`src/rtl/unit_test_result_collector_pkg.sv`:
```
// unit_test_collector_pkg: shared types and helpers for the unit-test result
// collector. Holds the sequencer state encoding, the first-fail channel width
// helper and the saturating add used by the pass/fail counters.
package unit_test_collector_pkg;

  // Test sequencer states: idle, accepting traffic, draining, verdict held.
  typedef enum logic [1:0] {
    ST_IDLE  = 2'd0,
    ST_RUN   = 2'd1,
    ST_DRAIN = 2'd2,
    ST_DONE  = 2'd3
  } state_e;

  // Wide working type for saturating arithmetic; counters up to 63 bits fit.
  localparam int SAT_W = 64;
  typedef logic [SAT_W-1:0] sat_t;

  // Width of a channel index; a single channel still needs one bit.
  function automatic int ch_w(input int n);
    return (n > 1) ? $clog2(n) : 1;
  endfunction

  // a + inc clamped to the all-ones value of a w-bit counter (w < SAT_W).
  function automatic sat_t sat_add(input sat_t a, input sat_t inc, input int unsigned w);
    sat_t max_v;
    sat_t sum;
    max_v = (sat_t'(1) << w) - sat_t'(1);
    sum   = a + inc;
    return (sum > max_v) ? max_v : sum;
  endfunction

endpackage

```
`src/rtl/unit_test_result_collector_exp_fifo.sv`:
```
// unit_test_exp_fifo: expected-value FIFO for one compare channel.
// Pointers carry one extra wrap bit so full and empty are distinguishable
// without an occupancy counter. dout always shows the current head; a pop in
// the same cycle as a push only ever sees entries written in earlier cycles.
// clr empties the FIFO synchronously and overrides push/pop.
module unit_test_exp_fifo #(
  parameter int DATA_W = 32,
  parameter int DEPTH  = 8
) (
  input  logic              clk,
  input  logic              rst,
  input  logic              clr,
  input  logic              push,
  input  logic              pop,
  input  logic [DATA_W-1:0] din,
  output logic [DATA_W-1:0] dout,
  output logic              empty,
  output logic              full
);

  localparam int AW = $clog2(DEPTH);
  typedef logic [AW:0] ptr_t;

  ptr_t              wr_ptr_q, wr_ptr_d;
  ptr_t              rd_ptr_q, rd_ptr_d;
  logic [DATA_W-1:0] mem_q [DEPTH];
  logic              do_push;
  logic              do_pop;

  assign empty   = (wr_ptr_q == rd_ptr_q);
  assign full    = (wr_ptr_q[AW] != rd_ptr_q[AW]) &&
                   (wr_ptr_q[AW-1:0] == rd_ptr_q[AW-1:0]);
  assign dout    = mem_q[rd_ptr_q[AW-1:0]];
  assign do_push = push && !full && !clr;
  assign do_pop  = pop && !empty && !clr;

  // Next-pointer logic: clear wins, otherwise advance on accepted push/pop.
  always_comb begin
    // NOTE: every always_comb output gets a default first so no path leaves it unassigned (no latch).
    wr_ptr_d = wr_ptr_q;
    rd_ptr_d = rd_ptr_q;
    if (clr) begin
      wr_ptr_d = '0;
      rd_ptr_d = '0;
    end else begin
      if (do_push) wr_ptr_d = wr_ptr_q + ptr_t'(1);
      if (do_pop)  rd_ptr_d = rd_ptr_q + ptr_t'(1);
    end
  end

  // Pointer registers with synchronous reset.
  always_ff @(posedge clk) begin
    // NOTE: sequential state uses non-blocking assignments so every flop samples pre-edge values.
    if (rst) begin
      wr_ptr_q <= '0;
      rd_ptr_q <= '0;
    end else begin
      wr_ptr_q <= wr_ptr_d;
      rd_ptr_q <= rd_ptr_d;
    end
  end

  // Storage write; contents are only meaningful between the pointers.
  always_ff @(posedge clk) begin
    // NOTE: the storage array is deliberately not reset; empty/full come from the pointers alone.
    if (do_push) mem_q[wr_ptr_q[AW-1:0]] <= din;
  end

endmodule

```
`src/rtl/unit_test_result_collector.sv`:
```
// unit_test_result_collector: multi-channel in-order expected/actual checker.
// Each channel buffers expected values in a FIFO; every accepted actual pops
// the head and is compared against it. Pass/fail counts saturate, the first
// failure is captured, and a RUN -> DRAIN -> DONE sequence with an optional
// drain timeout produces the final verdict.
// Optional build macro: UNIT_TEST_COLLECTOR_MASK_EN adds an act_mask input
// whose set bits select which bits take part in the compare.
module unit_test_result_collector
  import unit_test_collector_pkg::*;
#(
  parameter int NUM_CH = 2,
  parameter int DATA_W = 32,
  parameter int DEPTH  = 8,
  parameter int CNT_W  = 16,
  parameter int TMO_W  = 20
) (
  input  logic                     clk,
  input  logic                     rst,
  input  logic                     start,
  input  logic                     end_of_test,
  input  logic [TMO_W-1:0]         timeout_cycles,
  input  logic [NUM_CH-1:0]        exp_valid,
  output logic [NUM_CH-1:0]        exp_ready,
  input  logic [NUM_CH*DATA_W-1:0] exp_data,
  input  logic [NUM_CH-1:0]        act_valid,
  output logic [NUM_CH-1:0]        act_ready,
  input  logic [NUM_CH*DATA_W-1:0] act_data,
`ifdef UNIT_TEST_COLLECTOR_MASK_EN
  input  logic [NUM_CH*DATA_W-1:0] act_mask,
`endif
  output logic                     busy,
  output logic                     done,
  output logic                     passed,
  output logic [CNT_W-1:0]         pass_cnt,
  output logic [CNT_W-1:0]         fail_cnt,
  output logic                     unexpected,
  output logic                     timed_out,
  output logic                     ff_valid,
  output logic [ch_w(NUM_CH)-1:0]  ff_ch,
  output logic [DATA_W-1:0]        ff_exp,
  output logic [DATA_W-1:0]        ff_act
);

  localparam int CH_W = ch_w(NUM_CH);

  typedef logic [CNT_W-1:0] cnt_t;
  typedef logic [TMO_W-1:0] tmo_t;

  // Sequencer and result registers.
  state_e            state_q, state_d;
  cnt_t              pass_cnt_q, pass_cnt_d;
  cnt_t              fail_cnt_q, fail_cnt_d;
  tmo_t              drain_cnt_q, drain_cnt_d;
  logic              unexpected_q, unexpected_d;
  logic              timed_out_q, timed_out_d;
  logic              ff_valid_q, ff_valid_d;
  logic [CH_W-1:0]   ff_ch_q, ff_ch_d;
  logic [DATA_W-1:0] ff_exp_q, ff_exp_d;
  logic [DATA_W-1:0] ff_act_q, ff_act_d;

  // Per-channel handshake and compare results.
  logic [NUM_CH-1:0] fifo_clr;
  logic [NUM_CH-1:0] push;
  logic [NUM_CH-1:0] pop;
  logic [NUM_CH-1:0] act_hs;
  logic [NUM_CH-1:0] match;
  logic [NUM_CH-1:0] fail;
  logic [NUM_CH-1:0] empty;
  logic [NUM_CH-1:0] full;
  logic [DATA_W-1:0] head [NUM_CH];
  logic              clr_all;

  assign fifo_clr = {NUM_CH{clr_all}};

  // One expected FIFO per channel.
  for (genvar g = 0; g < NUM_CH; g++) begin : g_ch
    unit_test_exp_fifo #(
      .DATA_W (DATA_W),
      .DEPTH  (DEPTH)
    ) u_fifo (
      .clk   (clk),
      .rst   (rst),
      .clr   (fifo_clr[g]),
      .push  (push[g]),
      .pop   (pop[g]),
      .din   (exp_data[g*DATA_W +: DATA_W]),
      .dout  (head[g]),
      .empty (empty[g]),
      .full  (full[g])
    );
  end

  // Ready generation: pushes only in RUN, actuals accepted in RUN and DRAIN.
  always_comb begin
    exp_ready = '0;
    act_ready = '0;
    if (state_q == ST_RUN) begin
      exp_ready = ~full;
      act_ready = '1;
    end else if (state_q == ST_DRAIN) begin
      act_ready = '1;
    end
  end

  // Per-channel handshakes and compare; an actual on an empty FIFO is a fail.
  always_comb begin
    push   = '0;
    pop    = '0;
    act_hs = '0;
    match  = '0;
    fail   = '0;
    for (int i = 0; i < NUM_CH; i++) begin
      push[i]   = exp_valid[i] & exp_ready[i];
      act_hs[i] = act_valid[i] & act_ready[i];
      pop[i]    = act_hs[i] & ~empty[i];
`ifdef UNIT_TEST_COLLECTOR_MASK_EN
      match[i]  = pop[i] & (((head[i] ^ act_data[i*DATA_W +: DATA_W]) &
                             act_mask[i*DATA_W +: DATA_W]) == '0);
`else
      match[i]  = pop[i] & (head[i] == act_data[i*DATA_W +: DATA_W]);
`endif
      fail[i]   = act_hs[i] & ~match[i];
    end
  end

  // Sequencer next state plus counter, sticky-flag and first-fail updates.
  always_comb begin
    state_d      = state_q;
    drain_cnt_d  = drain_cnt_q;
    timed_out_d  = timed_out_q;
    clr_all      = 1'b0;
    pass_cnt_d   = cnt_t'(sat_add(sat_t'(pass_cnt_q), sat_t'($countones(match)), CNT_W));
    fail_cnt_d   = cnt_t'(sat_add(sat_t'(fail_cnt_q), sat_t'($countones(fail)), CNT_W));
    unexpected_d = unexpected_q | (|(act_hs & empty));
    ff_valid_d   = ff_valid_q;
    ff_ch_d      = ff_ch_q;
    ff_exp_d     = ff_exp_q;
    ff_act_d     = ff_act_q;

    // Capture only on the first failing cycle; descending scan lets the lowest index win.
    if (!ff_valid_q && (|fail)) begin
      ff_valid_d = 1'b1;
      for (int i = NUM_CH - 1; i >= 0; i--) begin
        if (fail[i]) begin
          ff_ch_d  = CH_W'(i);
          ff_exp_d = empty[i] ? '0 : head[i];
          ff_act_d = act_data[i*DATA_W +: DATA_W];
        end
      end
    end

    unique case (state_q)
      ST_IDLE, ST_DONE: begin
        if (start) begin
          state_d      = ST_RUN;
          clr_all      = 1'b1;
          pass_cnt_d   = '0;
          fail_cnt_d   = '0;
          unexpected_d = 1'b0;
          timed_out_d  = 1'b0;
          ff_valid_d   = 1'b0;
          ff_ch_d      = '0;
          ff_exp_d     = '0;
          ff_act_d     = '0;
        end
      end
      ST_RUN: begin
        if (end_of_test) begin
          state_d     = ST_DRAIN;
          drain_cnt_d = '0;
        end
      end
      ST_DRAIN: begin
        // Emptiness is judged on the registered FIFO pointers and wins over the timeout.
        if (&empty) begin
          state_d = ST_DONE;
        end else if ((timeout_cycles != '0) && (drain_cnt_q == timeout_cycles - tmo_t'(1))) begin
          state_d     = ST_DONE;
          timed_out_d = 1'b1;
        end else begin
          drain_cnt_d = drain_cnt_q + tmo_t'(1);
        end
      end
      default: state_d = ST_IDLE;
    endcase
  end

  // State and result registers with synchronous reset.
  always_ff @(posedge clk) begin
    if (rst) begin
      state_q      <= ST_IDLE;
      pass_cnt_q   <= '0;
      fail_cnt_q   <= '0;
      drain_cnt_q  <= '0;
      unexpected_q <= 1'b0;
      timed_out_q  <= 1'b0;
      ff_valid_q   <= 1'b0;
      ff_ch_q      <= '0;
      ff_exp_q     <= '0;
      ff_act_q     <= '0;
    end else begin
      state_q      <= state_d;
      pass_cnt_q   <= pass_cnt_d;
      fail_cnt_q   <= fail_cnt_d;
      drain_cnt_q  <= drain_cnt_d;
      unexpected_q <= unexpected_d;
      timed_out_q  <= timed_out_d;
      ff_valid_q   <= ff_valid_d;
      ff_ch_q      <= ff_ch_d;
      ff_exp_q     <= ff_exp_d;
      ff_act_q     <= ff_act_d;
    end
  end

  assign busy       = (state_q == ST_RUN) || (state_q == ST_DRAIN);
  assign done       = (state_q == ST_DONE);
  assign passed     = done && (fail_cnt_q == '0) && !unexpected_q && !timed_out_q &&
                      (pass_cnt_q != '0);
  assign pass_cnt   = pass_cnt_q;
  assign fail_cnt   = fail_cnt_q;
  assign unexpected = unexpected_q;
  assign timed_out  = timed_out_q;
  assign ff_valid   = ff_valid_q;
  assign ff_ch      = ff_ch_q;
  assign ff_exp     = ff_exp_q;
  assign ff_act     = ff_act_q;

endmodule
```
`config.mk`:
```
export PLATFORM = ihp-sg13g2
export DESIGN_NAME = unit_test_result_collector
export DESIGN_NICKNAME = d
export VERILOG_FILES = /design/src/rtl/unit_test_result_collector_pkg.sv /design/src/rtl/unit_test_result_collector_exp_fifo.sv /design/src/rtl/unit_test_result_collector.sv
export SDC_FILE = /design/constraint.sdc
export NUM_CORES = 1
export LEC_CHECK = 0
export BUFFER_PORTS_ARGS = -buffer_cell sg13g2_buf_2
export CAP_MARGIN = 20
export CORE_MARGIN = 25
export CORE_UTILIZATION = 55
export CTS_CLUSTER_SIZE = 6
export DETAILED_ROUTE_END_ITERATION = 7
export GPL_TIMING_DRIVEN = 0
export PLACE_DENSITY = 0.82
export REMOVE_ABC_BUFFERS = 1
export SYNTH_ARGS = -nofsm -noshare
export SYNTH_HDL_FRONTEND = slang
export SYNTH_SLANG_ARGS = --single-unit
```
`constraint.sdc`:
```
create_clock -name clk -period 3.1 [get_ports clk]
set_input_delay 0.93 -clock clk [delete_from_list [all_inputs] [get_ports clk]]
set_output_delay 0.93 -clock clk [all_outputs]
set_load 0.03 [all_outputs]
```
== Yosys cells after proc, flatten, opt, wreduce, memory -nomap -nowiden ==
Memories as Yosys holds them, arrays and structs flattened. A register that Yosys moved wholly into a read port is not among the register bits.
Cells that the tools add are included.

* Register bits after elaboration: 138
* Latch bits: 0
* Memory bits (writable): 512
* Bits in read-only memories: 0
* Bits of input ports: 156
* Output and inout port bits: 107
* Word-level logic and storage cells: 156
* Memories kept: 2

{| class="wikitable"
|+ Memory list
! name !! depth !! width !! rd ports !! clocked after Yosys merged registers in !! wr ports !! RTL line !! source
|-
| g_ch[0].u_fifo.mem_q || 8 || 32 || 1 || 1 || 1 || unit_test_result_collector_exp_fifo.sv:26 || <nowiki>logic [DATA_W-1:0] mem_q [DEPTH];</nowiki>
|-
| g_ch[1].u_fifo.mem_q || 8 || 32 || 1 || 1 || 1 || unit_test_result_collector_exp_fifo.sv:26 ||
|}

* Add/sub/neg operators: 10
* Multiply operators: 0
* Div/mod/pow operators: 0
* $lt $le $gt $ge: 2
* Eq/ne operators: 18
* Shift operators: 0
* Multiplexer cells: 54
* Bitwise gates (word level): 17
* Reductions and logical operators: 39

{| class="wikitable"
|+ Operator list
! cell !! number
|-
| 2-to-1 mux 32 bit || 12
|-
| 2-to-1 mux 16 bit || 6
|-
| == test 32 bit || 2
|-
| 2-to-1 mux 20 bit || 3
|-
| one-hot mux 20 bit (2 select lines) || 1
|-
| adder 16 x 2 -> 17 bit || 2
|-
| > comparator 17 x 16 -> 1 bit, second input constant || 2
|-
| adder 20 x 1 -> 20 bit, second input constant || 1
|-
| == test 20 bit || 1
|-
| nonzero test 20 bit || 1
|-
| subtractor 20 x 1 -> 20 bit, second input constant || 1
|-
| 2-to-1 mux 1 bit || 19
|-
| adder 4 x 1 -> 4 bit, second input constant || 4
|-
| logical AND 1 bit || 16
|-
| zero test 16 bit || 1
|-
| nonzero test 16 bit || 1
|-
| 2-to-1 mux 2 bit || 7
|-
| 2-to-1 mux 3 bit || 4
|-
| AND 1 bit || 10
|-
| inequality test 2 bit, second input constant || 5
|-
| == test 4 bit || 2
|-
| zero test 1 bit || 8
|-
| AND reduction 4 bit || 2
|-
| OR reduction 2 bit || 4
|-
| 17 further kinds || 25
|}

== Depth between registers and ports, before layout ==
Gate-level depths: netlist (run 1).

* Depth in word-level cells: 14
* Mapped depth: 18

== Modules after synthesis ==
Synthesis (run 1) repeated with hierarchy kept, for this count alone.

* Cell total of the unflattened synthesis: 2,519
* Area total of the unflattened synthesis: 59,874.9 sq um

{| class="wikitable"
|+ By module, submodules not included
! module !! times used !! cells each !! area an instance (sq um) !! seq. area each (sq um)
|-
| unit_test_exp_fifo || 2 || 761 || 22,418.7 || 13,080.0
|-
| unit_test_result_collector || 1 || 997 || 15,037.4 || 5,976.6
|}

== Worst setup path after synthesis (run 1) ==
Ideal clock, no wire load.

* Path type: input -> register
* From: input timeout_cycles[0]
* To: register drain_cnt_q[15]
* Arrival: 2.663 ns
* Required time: 2.973 ns
* Slack: 0.310 ns
* Stages on the path: 15
* Cells stage by stage: buf_4 -> nor4_2 -> nand4_1 -> buf_4 -> nor3_2 -> mux2_1 -> a22oi_1 -> nor4_2 -> a221oi_1 -> buf_2 -> nand4_1 -> buf_4 -> buf_8 -> or4_1 -> o21ai_1

* Cells in the longest elaborated chain, start to end: 5

{| class="wikitable"
|+ Ends and longest elaborated chain
! item !! RTL line !! source
|-
| from (decl) || unit_test_result_collector.sv:21 || <nowiki>input logic [TMO_W-1:0] timeout_cycles,</nowiki>
|-
| subtractor 20 x 1 -> 20 bit || unit_test_result_collector.sv:177 || <nowiki>end else if ((timeout_cycles != '0) && (drain_cnt_q == timeout_cycles - tmo_t'(1))) begin</nowiki>
|-
| == test 20 bit || unit_test_result_collector.sv:177 ||
|-
| logical AND 1 bit (*) || unit_test_result_collector.sv:177 ||
|-
| inequality test 2 bit (no line) (*) || - ||
|-
| AND reduction 4 bit (no line) (*) || - ||
|-
| to (signal assigned) || unit_test_result_collector.sv:205 || <nowiki>drain_cnt_q <= drain_cnt_d;</nowiki>
|-
| to (decl) || unit_test_result_collector.sv:53 || <nowiki>tmo_t drain_cnt_q, drain_cnt_d;</nowiki>
|}

Mark *: on every way between the ends. The rest lies on a longest branch, timed or not.
A chain may end at the register's enable or synchronous reset.

==> run metrics, run 1 <==
largest net degree at the start of global routing=17; first-pass GRT wire length=188.7 mm; crit-path cells=buf_8 -> buf_8 -> mux4_1 -> mux2_1 -> xnor2_1 -> nand4_1 -> nor3_2 -> buf_1 -> nand4_1 -> nand2_1 -> buf_2 -> buf_1 -> buf_2 -> mux2_1 -> nor2_1 -> nor3_1; Final GP Congestion=roughly 0.60; die area=between 100000 and 150000 um^2; I/O Pins=around 260; initial antenna violation count=0; Slew headroom=between 80% and 90%; worst-margin pin slew=0.4068 ns; Yosys top cell area share=52.75%; critical path class=reg2reg; # fillers=4702; CP endpoint kind=register; Slowest cell on crit path=xnor2_1; detailed placer's ending HPWL=98.65 mm; Synth-to-Final Area Change=19.61%; Antenna Cells=0; final wirelength=130.4 mm; FF-to-FF setup slack=0.04 ns; Fmax=approximately 0.33 GHz; PwrDens=325.6 nW/um^2; Setup Skew=between 0.009 and 0.01 ns; leading post-synthesis cells by cell area=dfrbpq_1 (53%), mux2_1 (20%), mux4_1 (5.9%), buf_1 (2.5%), xnor2_1 (2.0%); max incr delay on CP=0.27 ns; Core Area=109200 um^2; Num Clock Sinks=656; leakage=2.826 uW; R2R Path End=ff_act[19]$_SDFF_PP0_; wire length per cell=35.72 um; Nets=between 3k and 4k; Die Ht=382.8 um; CP Buf/Inv Count=6; Critical Path Source Type=register; hold wc startpoint=ff_act[29]$_SDFF_PP0_; failing checks=max-fanout violations; Seq/Total Area, Yosys=52.75%; biggest area consumer among synthesized cells=dfrbpq_1; Cell Count, Final, Fillers Out=around 3.7k; post-DR vias/cell=6.093; hold endpoint=ff_act[29]$_SDFF_PP0_; Final Max Tran Viols=0; Largest delay share family, worst path=buffers and inverters; via count=22.24k; Die W=382.8 um; Peak VDD IR=10.79 mV; hold path depth=2; Detailed Routing Iterations Pass 1=5; status=complete, but fails checks; max-fanout violation count=1; Initial Util=between 50 and 60%; end-of-flow core utilization=66.71%; Final Cycle Share=98.59%; CTS max path bufs=3; unrepaired setup endpoints after global routing=yes; FF-to-FF path depth=16; Overflow after GRT=0; CTS tree=built; maxcap violations=0; port bufs=262; total CTS buffers=between 100 and 150; Final Power=23720 uW; number of global-route vias before repair=23.30k; Synth Warn #=1; # H-tree levels=4; worst skew pair latency=0.35 ns; Synth cell types=41; Initial DRC Count=1560; critical path arrival=3.27 ns; Hold Crit Class=reg2reg; crit path max fanout=8; Root Buffer=buf_16; synthesized cell area=around 61000 um^2; TNS Setup=0 ns; fraction of layout cells with a size suffix above 1=around 15%; Syn Area/Cell=~23 um^2; synthesized flop and latch total=656; Total Routing Usage GR=11.29%; Rows=87; DP Area=66090 um^2; synthesized instance count=around 2.6k; placed cells=3477; Post-Layout Inst Area=roughly 73000 um^2; DRT antenna net count=0; final setup vio count=0; fin crit period=3.056 ns; Post-route DRC=0; Reg clk slew, reported paths=0.02 ns; Required @ worst endpoint=roughly 3.3 ns; Fin. Hold Viols=0; Tap Cells=0
-- worst max path at each step --
stage,slack (ns),end,depth (start not counted),from
floorplan,-2.70,ff_act[0]$_SDFF_PP0_,10,register
global placement,-6.20,ff_exp[0]$_SDFF_PP0_,10,register
detailed placement,-1.43,ff_exp[12]$_SDFF_PP0_,21,register
CTS,0.0007,ff_act[31]$_SDFF_PP0_,18,register
global route,-0.05,fail_cnt[2]$_SDFF_PP0_,18,register
finish,0.04,ff_act[19]$_SDFF_PP0_,16,register
-- placed cells by master (no fill, tap or decap), types with 23 or more instances in the layout --
master and n:
a21oi_1 30, nand4_1 49, nor2_1 155, and3_1 36, mux2_1 678, xor2_1 37, and2_1 29, buf_1 172
buf_4 23, mux4_1 94, o21ai_1 28, buf_16 129, inv_1 28, nand2_1 47, xnor2_1 85, buf_2 326
nand3_1 41, dfrbpq_1 654, a221oi_1 34, nor3_1 103, nor2b_1 74, tiehi 656
-- metal layers --
layer   GRT usage [%]  vias up  routed length (um)
Metal3          19.72      569               62580
Metal1              -    11340                   -
Metal2          25.69    10300               63810
Metal5        0.07363        -                 462
Metal4         0.1872       29                3541
-- metrics by stage --
| stage | hold WS, ns | setup slack [ns] |
|---|---|---|
| after global routing | 0.3082 | -0.05248 |
| after CTS | 0.2989 | 0.0007094 |
| final | 0.3026 | 0.04369 |
| after global placement | 0.2857 | -6.201 |
| after detailed placement | 0.2916 | -1.429 |
| after floorplan | 0.2989 | -2.696 |
-- worst register-to-register path, delay by kind of cell, from the launching register on --
kind	cells	stage delay (ns)
flip-flops	1	0.23
XOR/XNOR	1	0.27
multiplexers	3	0.63
buffers and inverters	6	0.95
AND/OR/NAND/NOR	6	0.85
-- timing repair --
action / CTS / global route
setup endpoints to repair: 100 / 89
pin swaps: 25 / 27
hold buffers: 0 / 0
setup buffers: 28 / 17
resized for setup: 97 / 46
-- area by class of cell --
cell class,count,area [um^2],share of cell area [%]
timing repair buffer,536,4893,6.715
clock buffer,129,5851,8.030
multi-input combinational,1642,25040,34.36
sequential,656,32140,44.11
clock inverter,1,10.89,0.01494
tie,656,4761,6.534
inverter,30,170.6,0.2341
-- cells in the mapped netlist --
| cell type | instances |
|---|---|
| buf_1 | 207 |
| mux2_1 | 681 |
| nor2b_1 | 76 |
| xnor2_1 | 85 |
| mux4_1 | 94 |
| and2_1 | 29 |
| dfrbpq_1 | 656 |
| inv_2 | 1 |
| buf_8 | 44 |
| nor3_2 | 2 |
| nor4_2 | 17 |
| tiehi | 1 |
| and4_1 | 11 |
| and3_1 | 36 |
| buf_2 | 29 |
| inv_4 | 1 |
| nor2_1 | 156 |
| nor2b_2 | 1 |
| nand2b_2 | 1 |
| a22oi_1 | 3 |
| a21oi_1 | 31 |
| nand2_2 | 2 |
| o21ai_1 | 28 |
| or3_1 | 2 |
| inv_1 | 28 |
| xor2_1 | 37 |
| buf_16 | 14 |
| nand3_1 | 41 |
| nand4_1 | 49 |
| a221oi_1 | 34 |
| nor3_1 | 106 |
| nand3b_1 | 4 |
| a21o_1 | 7 |
| nand2_1 | 47 |
| nand2b_1 | 20 |
| or2_1 | 10 |
| mux2_2 | 2 |
| nor2_2 | 4 |
| nor4_1 | 17 |
| buf_4 | 14 |
| or4_1 | 9 |
-- logic make-up (layout without fill, tap and decap cells) --
logic type	count (synthesis)	count (layout)	synth area share [%]
muxes	777	777	26.23
DFF	656	656	52.75
and+or+nand+nor	640	640	9.962
buffers and inverters	338	696	6.257
xor gates and xnor gates	122	122	2.907
AOI/OAI and AO/OA	103	103	1.888
other	1	656	0.01191
-- where the power goes --
group	internal (uW)	switching (uW)	total [uW]
Sequential	12300	215	12500
Clock	6030	2760	8790
Combinational	1130	1290	2420
Total	19400	4270	23700
-- flip-flops by register name (all words and copies together), names as in the netlist, 2 cells and up, named ones only --
register and count:
fail_cnt 16, g_ch.u_fifo.rd_ptr_q 8, g_ch.u_fifo.mem_q 512, pass_cnt 16
ff_act 32, ff_exp 32, drain_cnt_q 20, g_ch.u_fifo.wr_ptr_q 8
state_q 2
Power figures use the tool's default switching activity.
==> run 2: changes to the inputs <==
--- a/config.mk
+++ b/config.mk
@@ -16,4 +16,5 @@
 export REMOVE_ABC_BUFFERS = 1
 export SYNTH_ARGS = -nofsm -noshare
 export SYNTH_HDL_FRONTEND = slang
+export SYNTH_HIERARCHICAL = 1
 export SYNTH_SLANG_ARGS = --single-unit
==> run metrics, run 2 <==
Metal3 Usage GRT=19.53% (was 19.72%); Critical Path Source Type=primary input (was register); CTS tree=built (unchanged); Synth top cells by count=dfrbpq_1 (656), mux2_1 (617), nor2_1 (153) (was mux2_1 (681), dfrbpq_1 (656), buf_1 (207)); synthesized flop and latch total=656 (unchanged); GRT busiest layer=Metal2 (unchanged); via count=22.98k (was 22.24k); detailed placer's ending HPWL=104.0 mm (was 98.65 mm); CTS max path bufs=3 (unchanged); WL Metal2=68.78 mm (was 63.81 mm); leading post-synthesis cells by cell area=dfrbpq_1 (54%), mux2_1 (19%), mux4_1 (8.1%), buf_4 (1.9%), nor2_1 (1.9%) (was dfrbpq_1 (53%), mux2_1 (20%), mux4_1 (5.9%), buf_1 (2.5%), xnor2_1 (2.0%)); Root Buffer=buf_16 (unchanged); Post-route DRC=0 (unchanged); Nets=3690 (was 3805); Seq/Total Area, Yosys=53.67% (was 52.75%); crit path max fanout=8 (unchanged); Reg clk slew, reported paths=0.02 ns (about the same); post-DR vias/cell=6.501 (was 6.093); number of global-route vias before repair=23.67k (was 23.30k); worst-margin pin slew=0.5305 ns (was 0.4068 ns); most frequent cell after synthesis=dfrbpq_1 (was mux2_1); Syn Area/Cell=23.77 um^2 (was 23.10 um^2); Critical Path Sink=g_ch[0].u_fifo/mem_q[1][14]$_DFFE_PP_ (was ff_act[19]$_SDFF_PP0_); PwrDens=326.5 nW/um^2 (was 325.6 nW/um^2); wire length per cell=38.52 um (was 35.72 um); Initial DRC Count=1533 (was 1560); Metal3 WL=61.88 mm (was 62.58 mm); WL Metal4=5.197 mm (was 3.541 mm); Slew headroom=78.84% (was 83.77%); I/O Pins=263 (unchanged); Fmax=0.3233 GHz (was 0.3272 GHz); Core Area=107000 um^2 (was 109200 um^2); final wirelength=136.2 mm (was 130.4 mm); # H-tree levels=4 (unchanged); Final Max Tran Viols=0 (unchanged); Peak VDD IR=5.158 mV (was 10.79 mV); GRT Metal4 Usage=0.4386% (was 0.1872%); TNS Setup=0 ns (unchanged); critical path arrival=3.32 ns (was 3.27 ns); port bufs=262 (unchanged); end-of-flow core utilization=67.41% (was 66.71%); Yosys top cell area share=53.67% (was 52.75%); Die W=379.9 um (was 382.8 um); Setup Skew=0.01347 ns (was 0.009978 ns); Setup crit start=start; fin crit period=3.094 ns (was 3.056 ns); Die Ht=379.9 um (was 382.8 um); die area=144400 um^2 (was 146600 um^2); FF-to-FF setup slack=0.06 ns (was 0.04 ns); Post-Layout Inst Area=72160 um^2 (was 72870 um^2); Overflow after GRT=0 (unchanged); Synth Warn #=5 (was 1); max FFs per register=512 (unchanged); first-pass GRT wire length=196.6 mm (was 188.7 mm); FF-to-FF path depth=16 (unchanged); Required @ worst endpoint=3.32 ns (about the same); Initial Util=55.94% (was 55.77%); Antenna Cells=0 (unchanged); synthesized cell area=59880 um^2 (was 60920 um^2); DRT antenna net count=0 (unchanged); Top FF cell, synth=dfrbpq_1 (unchanged); largest net degree at the start of global routing=17 (unchanged); Synth-to-Final Area Change=20.52% (was 19.61%); Final Cycle Share=99.79% (was 98.59%); Final Power=23560 uW (was 23720 uW); status=complete, but fails checks (unchanged); Hold Crit Class=reg2reg (unchanged); Tap Cells=0 (unchanged); Rows=86 (was 87); R2R Path End=ff_exp[27]$_SDFF_PP0_ (was ff_act[19]$_SDFF_PP0_); Fin. Hold Viols=0 (unchanged); grt Metal2 use=29.11% (was 25.69%); commonest non-fill, non-tap cell in the layout=tiehi (was mux2_1); pre-CTS setup slack=-1.872 ns (was -1.429 ns); Num Clock Sinks=656 (unchanged); biggest area consumer among synthesized cells=dfrbpq_1 (unchanged); CP endpoint kind=register (unchanged); critical path class=in2reg (was reg2reg); leakage=2.740 uW (was 2.826 uW); max-fanout violation count=1 (unchanged); total CTS buffers=127 (unchanged); Final GP Congestion=0.6083 (was 0.6032); Synth cell types=39 (was 41); # fillers=4514 (was 4702); failing checks=max-fanout violations (unchanged); Total Routing Usage GR=12.05% (was 11.29%); Detailed Routing Iterations Pass 1=5 (unchanged); CTS hold repair buffers=0 (unchanged); synthesized instance count=2519 (was 2637); worst skew pair latency=0.35 ns (about the same); maxcap violations=0 (unchanged); initial antenna violation count=0 (unchanged); fraction of layout cells with a size suffix above 1=14.37% (was 14.82%); setup ws final=0.006489 ns (was 0.04369 ns); final setup vio count=0 (unchanged); commonest cells after routing, fill and taps aside=tiehi (656), dfrbpq_1 (652), mux2_1 (616), buf_2 (301), buf_1 (153) (was mux2_1 (678), tiehi (656), dfrbpq_1 (654), buf_2 (326), buf_1 (172)); DP Area=65600 um^2 (was 66090 um^2)
## run 2: stage by stage
step	hold slack, ns	cells
after global placement	0.3006	3171
after CTS	0.3113	3533
after global routing	0.3229	3535
final	0.3132	3535
after floorplan	0.2988	2909
after detailed placement	0.3034	3398
## run 2: metal layers
layer / vias to the layer above / share of wire [%]
Metal5: - / 0.24
Metal4: 21 / 3.8
Metal1: 11170 / -
Metal3: 816 / 45
Metal2: 10970 / 51
## run 2: final cells by class
cell class	count	area [um^2]	share of cell area, %
flip-flops and latches	656	32140	44.55
multi-input cells	1553	24500	33.95
clock buffers	129	5851	8.109
tie cells	656	4761	6.598
repair buffers	496	4632	6.419
inverters	44	264.9	0.3671
clock inverters	1	10.89	0.01509
## run 2: cell families (layout without fill, tap and decap cells)
family	count (synthesis)	count (layout)	synth area share, %
XOR/XNOR	92	92	2.230
AO/OA/AOI/OAI	216	216	3.872
AND/OR/NAND/NOR	500	500	7.821
buffers and inverters	307	670	5.524
flip-flops	656	656	53.67
other	3	656	0.03636
multiplexers	745	745	26.84
## run 2: repair_timing
| action | CTS | global route |
|---|---|---|
| setup buffers | 10 | 10 |
| hold endpoints to repair | 0 | 0 |
| setup endpoints to repair | 98 | 146 |
| pin swaps | 11 | 15 |
| gates resized for setup | 109 | 43 |
## run 2: worst max-delay path, stage by stage
cell and delay [ns]:
buf_2 0.09, nand2_1 0.08, buf_1 0.20, inv_1 0.07
buf_1 0.11, buf_1 0.18, nor3_1 0.25, and4_1 0.23
buf_1 0.23, buf_1 0.35, buf_1 0.34, mux2_1 0.24
## run 2: how the worst min path moves through the flow
stage,start,to,cells after the start
floorplan,g_ch[0].u_fifo/mem_q[1][0]$_DFFE_PP_,g_ch[0].u_fifo/mem_q[1][0]$_DFFE_PP_,1
global placement,ff_act[11]$_SDFF_PP0_,ff_act[11]$_SDFF_PP0_,2
detailed placement,ff_act[16]$_SDFF_PP0_,ff_act[16]$_SDFF_PP0_,2
CTS,ff_act[16]$_SDFF_PP0_,ff_act[16]$_SDFF_PP0_,2
global route,ff_act[12]$_SDFF_PP0_,ff_act[12]$_SDFF_PP0_,2
finish,ff_act[11]$_SDFF_PP0_,ff_act[11]$_SDFF_PP0_,2
## run 2: power by group
part / switching, uW / internal [uW]
sequential: 225 / 12300
clock: 2770 / 6030
combinational: 1250 / 1030
total: 4250 / 19300
